===== src/rtl/rfbw_dchit_nway.sv =====
// rfbw_dchit_nway: N-way D-cache hit/victim lookup stage.
// Holds per-line valid bits and per-set round-robin pointers.
//
// Ports:
//   clk, rst_n         clock, async active-low reset
//   req_v, adr, tags   lookup request, address, per-way tags of the set
//   stall              freezes lookup outputs, drops req_v
//   fill_v/way/ndx     mark one line valid, advance set RR pointer
//   inv_v/inv_ndx      clear all ways of one set
//   inv_all            clear every valid bit
//   hit_v, hits, hit   registered lookup result
//   rway, multi_hit    lowest hitting way, more-than-one-hit flag
//   victim             replacement way for the looked-up set
module rfbw_dchit_nway #(
  parameter int AWID  = 32,
  parameter int WAYS  = 4,
  parameter int LINES = 128,
  parameter int LOBIT = 6
) (
  input  logic                                clk,
  input  logic                                rst_n,
  input  logic                                req_v,
  input  logic [AWID-1:0]                     adr,
  input  logic [WAYS-1:0][AWID-LOBIT-1:0]     tags,
  input  logic                                stall,
  input  logic                                fill_v,
  input  logic [$clog2(WAYS)-1:0]             fill_way,
  input  logic [$clog2(LINES)-1:0]            fill_ndx,
  input  logic                                inv_v,
  input  logic [$clog2(LINES)-1:0]            inv_ndx,
  input  logic                                inv_all,
  output logic                                hit_v,
  output logic [WAYS-1:0]                     hits,
  output logic                                hit,
  output logic [$clog2(WAYS)-1:0]             rway,
  output logic                                multi_hit,
  output logic [$clog2(WAYS)-1:0]             victim
);

  localparam int NDXW = $clog2(LINES);
  localparam int WAYW = $clog2(WAYS);
  localparam int TAGW = AWID - LOBIT;

  logic [WAYS-1:0] r_valid [LINES];
  logic [WAYW-1:0] r_ptr   [LINES];

  logic            r_hit_v;
  logic [WAYS-1:0] r_hits;
  logic            r_hit;
  logic [WAYW-1:0] r_rway;
  logic            r_multi;
  logic [WAYW-1:0] r_victim;

  logic [TAGW-1:0] w_tag;
  logic [NDXW-1:0] w_ndx;
  logic [WAYS-1:0] w_vset;
  logic [WAYW-1:0] w_pset;
  logic [WAYS-1:0] w_hits;
  logic [WAYW-1:0] w_hway;
  logic [WAYW-1:0] w_vic;
  logic            w_multi;
  logic            w_unused;

  assign w_tag    = adr[AWID-1:LOBIT];
  assign w_ndx    = adr[LOBIT+NDXW-1:LOBIT];
  assign w_vset   = r_valid[w_ndx];
  assign w_pset   = r_ptr[w_ndx];
  assign w_unused = ^adr[LOBIT-1:0];

  always_comb begin
    w_hits = '0;
    for (int w = 0; w < WAYS; w++) begin
      w_hits[w] = (tags[w] == w_tag) && w_vset[w];
    end
  end

  // Scan downward so the lowest-numbered match wins.
  always_comb begin
    w_hway = '0;
    for (int w = WAYS - 1; w >= 0; w--) begin
      if (w_hits[w]) w_hway = WAYW'(w);
    end
  end

  // Lowest invalid way, otherwise the set's RR pointer.
  always_comb begin
    w_vic = w_pset;
    for (int w = WAYS - 1; w >= 0; w--) begin
      if (!w_vset[w]) w_vic = WAYW'(w);
    end
  end

  // More than one bit set iff clearing the lowest leaves something.
  assign w_multi = (w_hits & (w_hits - WAYS'(1))) != '0;

  // Later assignment wins: inv_v overrides a fill to the same set.
  always_ff @(posedge clk or negedge rst_n) begin
    if (!rst_n) begin
      for (int i = 0; i < LINES; i++) begin
        r_valid[i] <= '0;
        r_ptr[i]   <= '0;
      end
    end else begin
      if (fill_v) begin
        r_ptr[fill_ndx] <= r_ptr[fill_ndx] + WAYW'(1);
      end
      if (inv_all) begin
        for (int i = 0; i < LINES; i++) begin
          r_valid[i] <= '0;
        end
      end else begin
        if (fill_v) r_valid[fill_ndx][fill_way] <= 1'b1;
        if (inv_v)  r_valid[inv_ndx] <= '0;
      end
    end
  end

  always_ff @(posedge clk or negedge rst_n) begin
    if (!rst_n) begin
      r_hit_v  <= 1'b0;
      r_hits   <= '0;
      r_hit    <= 1'b0;
      r_rway   <= '0;
      r_multi  <= 1'b0;
      r_victim <= '0;
    end else if (!stall) begin
      r_hit_v <= req_v;
      if (req_v) begin
        r_hits   <= w_hits;
        r_hit    <= |w_hits;
        r_multi  <= w_multi;
        r_victim <= w_vic;
        if (|w_hits) r_rway <= w_hway;
      end
    end
  end

  assign hit_v     = r_hit_v;
  assign hits      = r_hits;
  assign hit       = r_hit;
  assign rway      = r_rway;
  assign multi_hit = r_multi;
  assign victim    = r_victim;

endmodule


===== config.mk =====
export PLATFORM = ihp-sg13g2
export DESIGN_NAME = rfbw_dchit_nway
export DESIGN_NICKNAME = d
export VERILOG_FILES = /design/src/rtl/rfbw_dchit_nway.sv
export SDC_FILE = /design/constraint.sdc
export NUM_CORES = 2
export LEC_CHECK = 0
export ABC_AREA = 1
export BUFFER_PORTS_ARGS = -buffer_cell sg13g2_buf_2
export CORE_AREA = 35 35 458 461
export DETAILED_ROUTE_END_ITERATION = 12
export DIE_AREA = 0 0 493 496
export PLACE_DENSITY = 0.72
export SYNTH_ARGS = -nofsm -noshare
export SYNTH_HDL_FRONTEND = slang
export SYNTH_SLANG_ARGS = --single-unit

===== constraint.sdc =====
create_clock -name clk -period 2.1 [get_ports clk]
set_input_delay 0.21 -clock clk [delete_from_list [all_inputs] [get_ports clk]]
set_output_delay 0.21 -clock clk [all_outputs]
set_load 0.02 [all_outputs]

===== ihp-sg13g2_excerpts/config.mk =====
# From ihp-sg13g2/config.mk (excerpt)
# A value set with ?= is a default, which the design's own settings replace.
export DONT_USE_CELLS += \
sg13g2_lgcp_1 \
sg13g2_sighold \
sg13g2_slgcp_1 \
sg13g2_dfrbp_2
export IO_PLACER_V ?= Metal2
export IO_PLACER_H ?= Metal3
export CORE_MARGIN ?= 17.5
export PLACE_DENSITY ?= 0.65
export MIN_ROUTING_LAYER    ?= Metal2
export MAX_ROUTING_LAYER    ?= Metal5

===== ihp-sg13g2_excerpts/tech.lef =====
# From ihp-sg13g2/lef/sg13g2_tech.lef (excerpt)
LAYER Metal1
  TYPE ROUTING ;
  DIRECTION HORIZONTAL ;
  PITCH 0.42 ;
  WIDTH 0.16 ;
END Metal1
LAYER Metal2
  TYPE ROUTING ;
  DIRECTION VERTICAL ;
  PITCH 0.48 ;
  WIDTH 0.20 ;
END Metal2
LAYER Metal3
  TYPE ROUTING ;
  DIRECTION HORIZONTAL ;
  PITCH 0.42 ;
  WIDTH 0.20 ;
END Metal3
LAYER Metal4
  TYPE ROUTING ;
  DIRECTION VERTICAL ;
  PITCH 0.48 ;
  WIDTH 0.20 ;
END Metal4
LAYER Metal5
  TYPE ROUTING ;
  DIRECTION HORIZONTAL ;
  PITCH 0.42 ;
  WIDTH 0.20 ;
END Metal5
# From ihp-sg13g2/lef/sg13g2_stdcell.lef (excerpt)
SITE CoreSite
  CLASS CORE ;
  SIZE 0.48 BY 3.78 ;
END CoreSite

===== ihp-sg13g2_excerpts/setRC.tcl =====
# From ihp-sg13g2/setRC.tcl (excerpt)
# Resistance in kohm and capacitance in pF, per um of wire. Final timing uses extracted values instead.
set_layer_rc -layer Metal2 -resistance 2.53519E-03 -capacitance 1.69121E-04
set_layer_rc -layer Metal3 -resistance 1.54329E-03 -capacitance 1.82832E-04
set_layer_rc -layer Metal4 -resistance 6.31424E-04 -capacitance 1.66454E-04
set_layer_rc -layer Metal5 -resistance 6.84051E-04 -capacitance 8.57431E-05
set_wire_rc -signal -resistance 2.07259E-03 -capacitance 1.73072E-04
set_wire_rc -clock -resistance 2.48603E-03 -capacitance 1.44812E-04

===== ihp-sg13g2_excerpts/cells.lib =====
/* An excerpt, not the whole library; the values are those that the flow read. It holds, for a
   selection of cell families, the type with the most instances after synthesis. It also covers part
   of the worst setup path after synthesis. Delay tables are given for some arcs of that path, cut
   to the rows and columns near its slews and loads. Where several tables fit an arc's edges, the
   slowest sets its delay; tables that set no delay on this path are left out. Everything else is
   left out. */
/* ihp-sg13g2/lib/sg13g2_stdcell_typ_1p20V_25C.lib */
library (sg13g2_stdcell_typ_1p20V_25C) {
  delay_model : table_lookup;
  capacitive_load_unit (1,pf);
  leakage_power_unit : "1pW";
  time_unit : "1ns";
  voltage_unit : "1V";
  nom_temperature : 25;
  nom_voltage : 1.2;
  operating_conditions (sg13g2_stdcell_typ_1p20V_25C) {
    process : 1;
    temperature : 25;
    voltage : 1.2;
  }
  lu_table_template (TIMING_DELAY_7x7ds1) {
    variable_1 : input_net_transition;
    variable_2 : total_output_net_capacitance;
  }
  cell (sg13g2_a21oi_1) {
    area : 9.072;
    cell_leakage_power : 114.477;
    pin (Y) {
      direction : "output";
      function : "!((A1*A2)+B1)";
    }
    pin (A1) {
      direction : "input";
      capacitance : 0.00301392;
      rise_capacitance : 0.00298592;
      fall_capacitance : 0.00304192;
    }
    pin (A2) {
      direction : "input";
      capacitance : 0.00304949;
      rise_capacitance : 0.00309582;
      fall_capacitance : 0.00300316;
    }
    pin (B1) {
      direction : "input";
      capacitance : 0.00287829;
      rise_capacitance : 0.0029488;
      fall_capacitance : 0.00280779;
    }
  }
  cell (sg13g2_a22oi_1) {
    area : 10.8486;
    pin (Y) {
      direction : "output";
      function : "!((A1*A2)+(B1*B2))";
      timing () {
        related_pin : "B2";
        timing_sense : negative_unate;
        timing_type : combinational;
        when : "(A1 * !A2)";
        cell_rise (TIMING_DELAY_7x7ds1) {
          index_1 ("0.0186, 0.0966, 0.174");
          index_2 ("0.001, 0.0234");
          values ( \
            "0.0488768, 0.181292", \
            "0.0767183, 0.216653", \
            "0.0944001, 0.250369" \
          );
        }
      }
    }
    pin (A1) {
      direction : "input";
      capacitance : 0.00310361;
      rise_capacitance : 0.00308057;
      fall_capacitance : 0.00312665;
    }
    pin (A2) {
      direction : "input";
      capacitance : 0.00309569;
      rise_capacitance : 0.00314706;
      fall_capacitance : 0.00304433;
    }
    pin (B1) {
      direction : "input";
      capacitance : 0.00303787;
      rise_capacitance : 0.00317505;
      fall_capacitance : 0.0029007;
    }
    pin (B2) {
      direction : "input";
      capacitance : 0.00301539;
      rise_capacitance : 0.00307879;
      fall_capacitance : 0.002952;
    }
  }
  cell (sg13g2_buf_4) {
    area : 14.5152;
    pin (X) {
      direction : "output";
      function : "A";
      timing () {
        related_pin : "A";
        timing_sense : positive_unate;
        timing_type : combinational;
        cell_fall (TIMING_DELAY_7x7ds1) {
          index_1 ("0.0186, 0.0966, 0.174");
          index_2 ("0.001, 0.0936, 0.156");
          values ( \
            "0.0624446, 0.126646, 0.162059", \
            "0.0998451, 0.165055, 0.200625", \
            "0.124525, 0.191821, 0.227359" \
          );
        }
      }
    }
    pin (A) {
      direction : "input";
      capacitance : 0.00370215;
      rise_capacitance : 0.0038592;
      fall_capacitance : 0.00354511;
    }
  }
  cell (sg13g2_dfrbpq_1) {
    area : 48.9888;
    cell_leakage_power : 510.516;
    pin (Q) {
      direction : "output";
      function : "IQ";
    }
    pin (CLK) {
      direction : "input";
      capacitance : 0.00276968;
      rise_capacitance : 0.00296935;
      fall_capacitance : 0.00253673;
    }
    pin (D) {
      direction : "input";
      capacitance : 0.00141962;
      rise_capacitance : 0.00140953;
      fall_capacitance : 0.00142972;
    }
    pin (RESET_B) {
      direction : "input";
      capacitance : 0.00508666;
      rise_capacitance : 0.00509659;
      fall_capacitance : 0.00507838;
    }
    ff (IQ,IQN) {
      clear : "RESET_B'";
      clocked_on : "CLK";
      next_state : "D";
    }
  }
  cell (sg13g2_inv_8) {
    area : 18.144;
    pin (Y) {
      direction : "output";
      function : "!(A)";
      timing () {
        related_pin : "A";
        timing_sense : negative_unate;
        timing_type : combinational;
        cell_fall (TIMING_DELAY_7x7ds1) {
          index_1 ("0.0186, 0.0966");
          index_2 ("0.001, 0.1872");
          values ( \
            "0.0159371, 0.0723144", \
            "0.0310848, 0.117886" \
          );
        }
      }
    }
    pin (A) {
      direction : "input";
      capacitance : 0.0224507;
      rise_capacitance : 0.0228521;
      fall_capacitance : 0.0220493;
    }
  }
  cell (sg13g2_nand2_1) {
    area : 7.2576;
    cell_leakage_power : 81.2456;
    pin (Y) {
      direction : "output";
      function : "!(A*B)";
    }
    pin (A) {
      direction : "input";
      capacitance : 0.00288593;
      rise_capacitance : 0.00292764;
      fall_capacitance : 0.00284422;
    }
    pin (B) {
      direction : "input";
      capacitance : 0.00297812;
      rise_capacitance : 0.00309603;
      fall_capacitance : 0.0028602;
    }
  }
  cell (sg13g2_nand2_2) {
    area : 10.8864;
    pin (Y) {
      direction : "output";
      function : "!(A*B)";
      timing () {
        related_pin : "A";
        timing_sense : negative_unate;
        timing_type : combinational;
        cell_rise (TIMING_DELAY_7x7ds1) {
          index_1 ("0.0186, 0.0966, 0.174");
          index_2 ("0.001, 0.0468, 0.078");
          values ( \
            "0.0204448, 0.0866931, 0.130066", \
            "0.0389719, 0.129352, 0.17423", \
            "0.0479238, 0.162963, 0.213153" \
          );
        }
      }
    }
    pin (A) {
      direction : "input";
      capacitance : 0.00559162;
      rise_capacitance : 0.00568422;
      fall_capacitance : 0.00549903;
    }
    pin (B) {
      direction : "input";
      capacitance : 0.00571313;
      rise_capacitance : 0.00595231;
      fall_capacitance : 0.00547395;
    }
  }
  cell (sg13g2_nor2_1) {
    area : 7.2576;
    cell_leakage_power : 82.9235;
    pin (Y) {
      direction : "output";
      function : "!(A+B)";
    }
    pin (A) {
      direction : "input";
      capacitance : 0.00304068;
      rise_capacitance : 0.00301218;
      fall_capacitance : 0.00306918;
    }
    pin (B) {
      direction : "input";
      capacitance : 0.00291906;
      rise_capacitance : 0.00299277;
      fall_capacitance : 0.00284534;
    }
  }
  cell (sg13g2_nor2b_2) {
    area : 12.7008;
    pin (Y) {
      direction : "output";
      function : "!(A+!B_N)";
      timing () {
        related_pin : "B_N";
        timing_sense : positive_unate;
        timing_type : combinational;
        cell_rise (TIMING_DELAY_7x7ds1) {
          index_1 ("0.0186, 0.0966");
          index_2 ("0.001, 0.0468");
          values ( \
            "0.0785573, 0.213982", \
            "0.116584, 0.252127" \
          );
        }
      }
    }
    pin (A) {
      direction : "input";
      capacitance : 0.00567165;
      rise_capacitance : 0.00582798;
      fall_capacitance : 0.00551533;
    }
    pin (B_N) {
      direction : "input";
      capacitance : 0.00268047;
      rise_capacitance : 0.00272502;
      fall_capacitance : 0.00263592;
    }
  }
}

* Use of the excerpt's cells after synthesis *
cells by type
  cell type         count  total area (um2)
  nand2_1           926    6,720.5
  a21oi_1           809    7,339.2
  dfrbpq_1          779    38,162.3
  nor2_1            637    4,623.1
  nand2_2           178    1,937.8
  a22oi_1           131    1,421.2
  buf_4             65     943.5
  inv_8             2      36.3
  nor2b_2           2      25.4
  other types (26)  2,230  20,673.3
  total             5,759  81,882.5

* Slew, load and delay along the worst setup path after synthesis *
No wires, ideal clock.

launch
  kind = input to register
  input arrival = 0.2100 ns

arcs
  cell type  timing arc  edges         input slew (ns)  output load (pF)  cell delay (ns)  arrival at the output (ns)
  buf_8      A -> X      rise -> rise  0.0000           0.0404            0.0622           0.2722
  inv_8      A -> Y      rise -> fall  0.0326           0.0196            0.0248           0.2970
  nand3_1    A -> Y      fall -> rise  0.0163           0.0087            0.0467           0.3437
  buf_8      A -> X      rise -> rise  0.0555           0.0418            0.0898           0.4335
  inv_8      A -> Y      rise -> fall  0.0356           0.0335            0.0302           0.4638
  buf_16     A -> X      fall -> fall  0.0219           0.0301            0.0699           0.5336
  a22oi_1    B2 -> Y     fall -> rise  0.0217           0.0031            0.0627           0.5963
  nand4_1    C -> Y      rise -> fall  0.0689           0.0030            0.1115           0.7078
  a22oi_1    B2 -> Y     fall -> rise  0.0780           0.0027            0.0807           0.7885
  nor2b_2    B_N -> Y    rise -> rise  0.0655           0.0029            0.1071           0.8956
  nand3_1    A -> Y      rise -> fall  0.0384           0.0084            0.0965           0.9921
  inv_2      A -> Y      fall -> rise  0.0968           0.0057            0.0432           1.0353
  nand2_2    A -> Y      rise -> fall  0.0338           0.0036            0.0377           1.0730
  buf_4      A -> X      fall -> fall  0.0273           0.0157            0.0768           1.1498
  nand2_1    B -> Y      fall -> rise  0.0274           0.0057            0.0431           1.1930
  nand2_2    A -> Y      rise -> fall  0.0379           0.0084            0.0501           1.2430
  buf_8      A -> X      fall -> fall  0.0407           0.0588            0.0940           1.3371
  buf_16     A -> X      fall -> fall  0.0379           0.1174            0.0931           1.4302
  buf_16     A -> X      fall -> fall  0.0382           0.0550            0.0821           1.5122
  nand2_2    A -> Y      fall -> rise  0.0268           0.0057            0.0294           1.5417
  nand2_2    A -> Y      rise -> fall  0.0369           0.0014            0.0336           1.5753

end of the path
  arrival time = 1.5753 ns
  data required time = 1.9797 ns
  setup slack = 0.4044 ns

==> report_table.html <==
<table>
<tr><th>Metric</th><th>Value</th></tr>
<tr><th colspan="2">Power</th></tr>
<tr><td>Total chip power</td><td>0.0379 W</td></tr>
<tr><td>PD cells</td><td>412 nW/um^2</td></tr>
<tr><td>Worst supply voltage drop on vdd</td><td>11.7 mV</td></tr>
<tr><td>Leakage power summed over all cells</td><td>5900 nW</td></tr>
<tr><th colspan="2">Synthesis</th></tr>
<tr><td>Summed instance area of the synthesized netlist</td><td>81900 um^2</td></tr>
<tr><td>Flip-flop and latch count after synthesis</td><td>779</td></tr>
<tr><td>Count of cell types in the netlist</td><td>35</td></tr>
<tr><td>Post-synthesis net count</td><td>5918</td></tr>
<tr><td>Part of the Yosys area used for sequential elements</td><td>0.466</td></tr>
<tr><td>Gate count of the mapped netlist</td><td>5759</td></tr>
<tr><td>Count of synthesis-stage warnings from yosys</td><td>1</td></tr>
<tr><td>Avg Inst Size Synth</td><td>14.2 um^2</td></tr>
<tr><td>Leading register cell type out of synthesis</td><td>sg13g2_dfrbpq_1</td></tr>
<tr><th colspan="2">Floorplanning</th></tr>
<tr><td>Well tap count</td><td>0</td></tr>
<tr><td>Number of top-level pins</td><td>170</td></tr>
<tr><td>Area of the core region</td><td>177000 um^2</td></tr>
<tr><td>Height of the chip</td><td>496 um</td></tr>
<tr><td>Width of the die</td><td>493 um</td></tr>
<tr><td>Initial Util</td><td>0.462</td></tr>
<tr><td>Die area</td><td>245000 um^2</td></tr>
<tr><td>Number of cell rows</td><td>111</td></tr>
<tr><th colspan="2">Clock network</th></tr>
<tr><td>Root cell of the clock tree</td><td>sg13g2_buf_16</td></tr>
<tr><td>Clock sink total</td><td>779</td></tr>
<tr><td>Inserted Clock Buffers</td><td>115</td></tr>
<tr><td>Clock latency on the worst-skew pair</td><td>360 ps</td></tr>
<tr><td>Clock Tree Buf Depth</td><td>3</td></tr>
<tr><td>Clock tree from TritonCTS</td><td>built</td></tr>
<tr><td>Clock input transition at the sequential cells of the worst setup and hold paths</td><td>30 ps</td></tr>
<tr><td>H-tree lvl count</td><td>4</td></tr>
<tr><th colspan="2">Timing</th></tr>
<tr><td>Clock tree skew after final layout</td><td>10.1 ps</td></tr>
<tr><td>Number of failing hold endpoints at the final stage</td><td>0</td></tr>
<tr><td>Max Slew Vio Count</td><td>0</td></tr>
<tr><td>Worst setup slack after layout</td><td>-60.3 ps</td></tr>
<tr><td>Count of final setup violators</td><td>49</td></tr>
<tr><td>Number of max-fanout violations in the final report</td><td>1</td></tr>
<tr><td>Maximum clock frequency</td><td>0.463 GHz</td></tr>
<tr><td>Setup repair after global routing missed its margin</td><td>no</td></tr>
<tr><td>Measured slew at the worst slew-check pin</td><td>538 ps</td></tr>
<tr><td>Slew HR</td><td>0.785</td></tr>
<tr><td>Final Cycle Share</td><td>1.03</td></tr>
<tr><td>Total negative setup slack</td><td>-1510 ps</td></tr>
<tr><td>Hold slack final</td><td>177 ps</td></tr>
<tr><td>Shortest period the worst path allows</td><td>2160 ps</td></tr>
<tr><th colspan="2">Place</th></tr>
<tr><td>Port buffer count</td><td>163</td></tr>
<tr><td>Routability Congestion</td><td>0.548</td></tr>
<tr><td>DPL Wire Length</td><td>176 mm</td></tr>
<tr><th colspan="2">Finish</th></tr>
<tr><td>Final core utilization</td><td>0.520</td></tr>
<tr><td>Final antenna diode count</td><td>0</td></tr>
<tr><td>Area taken by flip-flops and latches</td><td>38200 um^2</td></tr>
<tr><td>Most frequent cells in the layout</td><td>sg13g2_nand2_1 (926), sg13g2_a21oi_1 (809), sg13g2_dfrbpq_1 (779)</td></tr>
<tr><td>Layout cell share with drive strength beyond 1</td><td>0.141</td></tr>
<tr><td>Layout filler cell count</td><td>10000</td></tr>
<tr><td>Count of nets after finishing</td><td>6536</td></tr>
<tr><td>Area of the multi-input gates</td><td>33800 um^2</td></tr>
<tr><td>Layout Area Growth over Synthesis</td><td>12.6%</td></tr>
<tr><td>Commonest non-fill, non-tap cell in the layout</td><td>sg13g2_nand2_1</td></tr>
<tr><th colspan="2">Critical path</th></tr>
<tr><td>CP startpoint kind</td><td>primary input</td></tr>
<tr><td>Path type of the worst setup path</td><td>in -&gt; reg</td></tr>
<tr><td>Kind of capture point of the worst setup path</td><td>register</td></tr>
<tr><td>Endpoint required time on the critical path</td><td>2350 ps</td></tr>
<tr><td>Arrival time at the worst endpoint</td><td>2410 ps</td></tr>
<tr><td>Largest driver fanout on the critical path</td><td>7</td></tr>
<tr><th colspan="2">Run</th></tr>
<tr><td>Number of max-capacitance violations reported</td><td>0</td></tr>
<tr><th colspan="2">Route</th></tr>
<tr><td>DRT Wirelength</td><td>224 mm</td></tr>
<tr><td>Remaining routing DRC violations</td><td>0</td></tr>
<tr><td>Number of DRC markers in iteration 0</td><td>3490</td></tr>
<tr><td>DRT Pass-1 Iters</td><td>6</td></tr>
<tr><td>Routed length per instance</td><td>35.1 um</td></tr>
<tr><td>Number of vias per cell after detailed routing</td><td>6.81</td></tr>
<tr><td>Detail Route Antenna Nets</td><td>0</td></tr>
<tr><td>Detailed-route via count</td><td>43500</td></tr>
<tr><th colspan="2">Hold path</th></tr>
<tr><td>Hold Path Class</td><td>in -&gt; reg</td></tr>
<tr><th colspan="2">GRT</th></tr>
<tr><td>Wire length of the first global-routing pass</td><td>326 mm</td></tr>
<tr><td>Number of global-route vias before repair</td><td>41700</td></tr>
<tr><td>Tot GR Track Use</td><td>0.115</td></tr>
<tr><td>Remaining global-route overflow</td><td>0</td></tr>
<tr><td>Maximum number of pins on one net before global-route repair</td><td>17</td></tr>
<tr><td>Number of antenna violations at the first check in global routing</td><td>0</td></tr>
<tr><th colspan="2">Run status</th></tr>
<tr><td>Violated checks</td><td>fanout limit, setup timing</td></tr>
<tr><td>Status</td><td>complete, but fails checks</td></tr>
</table>
-- where the power goes --
| part | total, W | switching [W] | internal, W |
|---|---|---|---|
| registers | 0.0209 | 0.000245 | 0.0207 |
| clock network | 0.0136 | 0.00465 | 0.00897 |
| logic | 0.00341 | 0.00215 | 0.00126 |
| total | 0.0379 | 0.00705 | 0.0309 |
-- registers in the layout (all words and copies together) (netlist names) --
signal / count
victim: 2
hit: 1
r_valid: 512
rway: 2
hits: 4
hit_v: 1
r_ptr: 256
multi_hit: 1
-- per-stage QoR --
| stage | setup slack (ps) | instance area [um^2] | instances |
|---|---|---|---|
| 3_5_place_dp | -463 | 86200 | 6257 |
| 2_1_floorplan | 404 | 81900 | 5759 |
| 4_1_cts | 21.0 | 92100 | 6388 |
| 6_report | -60.3 | 92200 | 6390 |
| 3_3_place_gp | -247 | 86200 | 6253 |
| 5_1_grt | 5.14 | 92200 | 6390 |
-- synthesized netlist by cell type, drive strengths merged (17+ instances only) --
library cell / n / area, um^2
nand2: 1104 / 8660
nor2b: 23 / 216
xor2: 43 / 624
inv: 414 / 2320
xnor2: 34 / 494
nor3: 17 / 183
buf: 663 / 7610
o21ai: 436 / 3960
a21oi: 809 / 7340
dfrbpq: 779 / 38200
and2: 20 / 181
a22oi: 131 / 1420
nand4: 34 / 370
nor2: 641 / 4670
nand2b: 55 / 499
nand3: 522 / 4740
-- area by class of cell --
class	count	share of cell area
flip-flops and latches	779	0.414
multi-input cells	3903	0.367
clock buffers	130	0.0640
repair buffers	1164	0.130
inverters	414	0.0252
-- per-layer routing --
layer	share of wire	global-route usage	vias up	wire [um]
Metal1	-	-	20600	-
Metal3	0.46	0.191	2314	102000
Metal4	0.080	0.0102	110	18000
Metal2	0.46	0.264	20500	103000
Metal5	0.0050	0.000687	-	1110
-- critical path, cell delays in order --
cell and delay [ps]:
sg13g2_buf_2 110, sg13g2_inv_4 50, sg13g2_nor3_1 60, sg13g2_buf_4 110, sg13g2_buf_16 90, sg13g2_buf_2 90, sg13g2_a22oi_1 100, sg13g2_nand4_1 280
sg13g2_buf_2 170, sg13g2_a22oi_1 80, sg13g2_nor2b_2 130, sg13g2_nand3_1 180, sg13g2_nor2b_1 100, sg13g2_nand2_1 90, sg13g2_nand2_2 100, sg13g2_buf_1 110
sg13g2_buf_4 140, sg13g2_buf_1 120, sg13g2_nand2_2 60, sg13g2_nand2_2 40
-- repair_timing --
| action | 4_1_cts | 5_1_grt |
|---|---|---|
| setup buffers | 0 | 2 |
| endpoints found under the setup margin | 8 | 20 |
| endpoints found under the hold margin | 1 | 0 |
| pin swaps | 1 | 2 |
| hold buffers | 1 | 0 |
| gates resized for setup | 1 | 6 |
-- logic make-up after synthesis --
group,Yosys count,synth area share
xor gates and xnor gates,77,0.0136
DFF,779,0.466
AOI/OAI and AO/OA,1388,0.157
and+or+nand+nor,2438,0.242
buffers and inverters,1077,0.121
-- worst paths after layout --
path,startpoint,to,slack (ps),depth (start not counted)
setup reg to reg,r_ptr[70],r_ptr[191],70,16
hold / removal,req_v,multi_hit,180,4
max in group asynchronous,rst_n,r_valid[248],1140,4
setup / recovery,fill_ndx[0],r_ptr[191],-60,20
min in group asynchronous,rst_n,r_valid[130],260,2
hold reg to reg,r_valid[285],r_valid[285],280,2
Note: power is estimated with default switching activity, not from simulation.
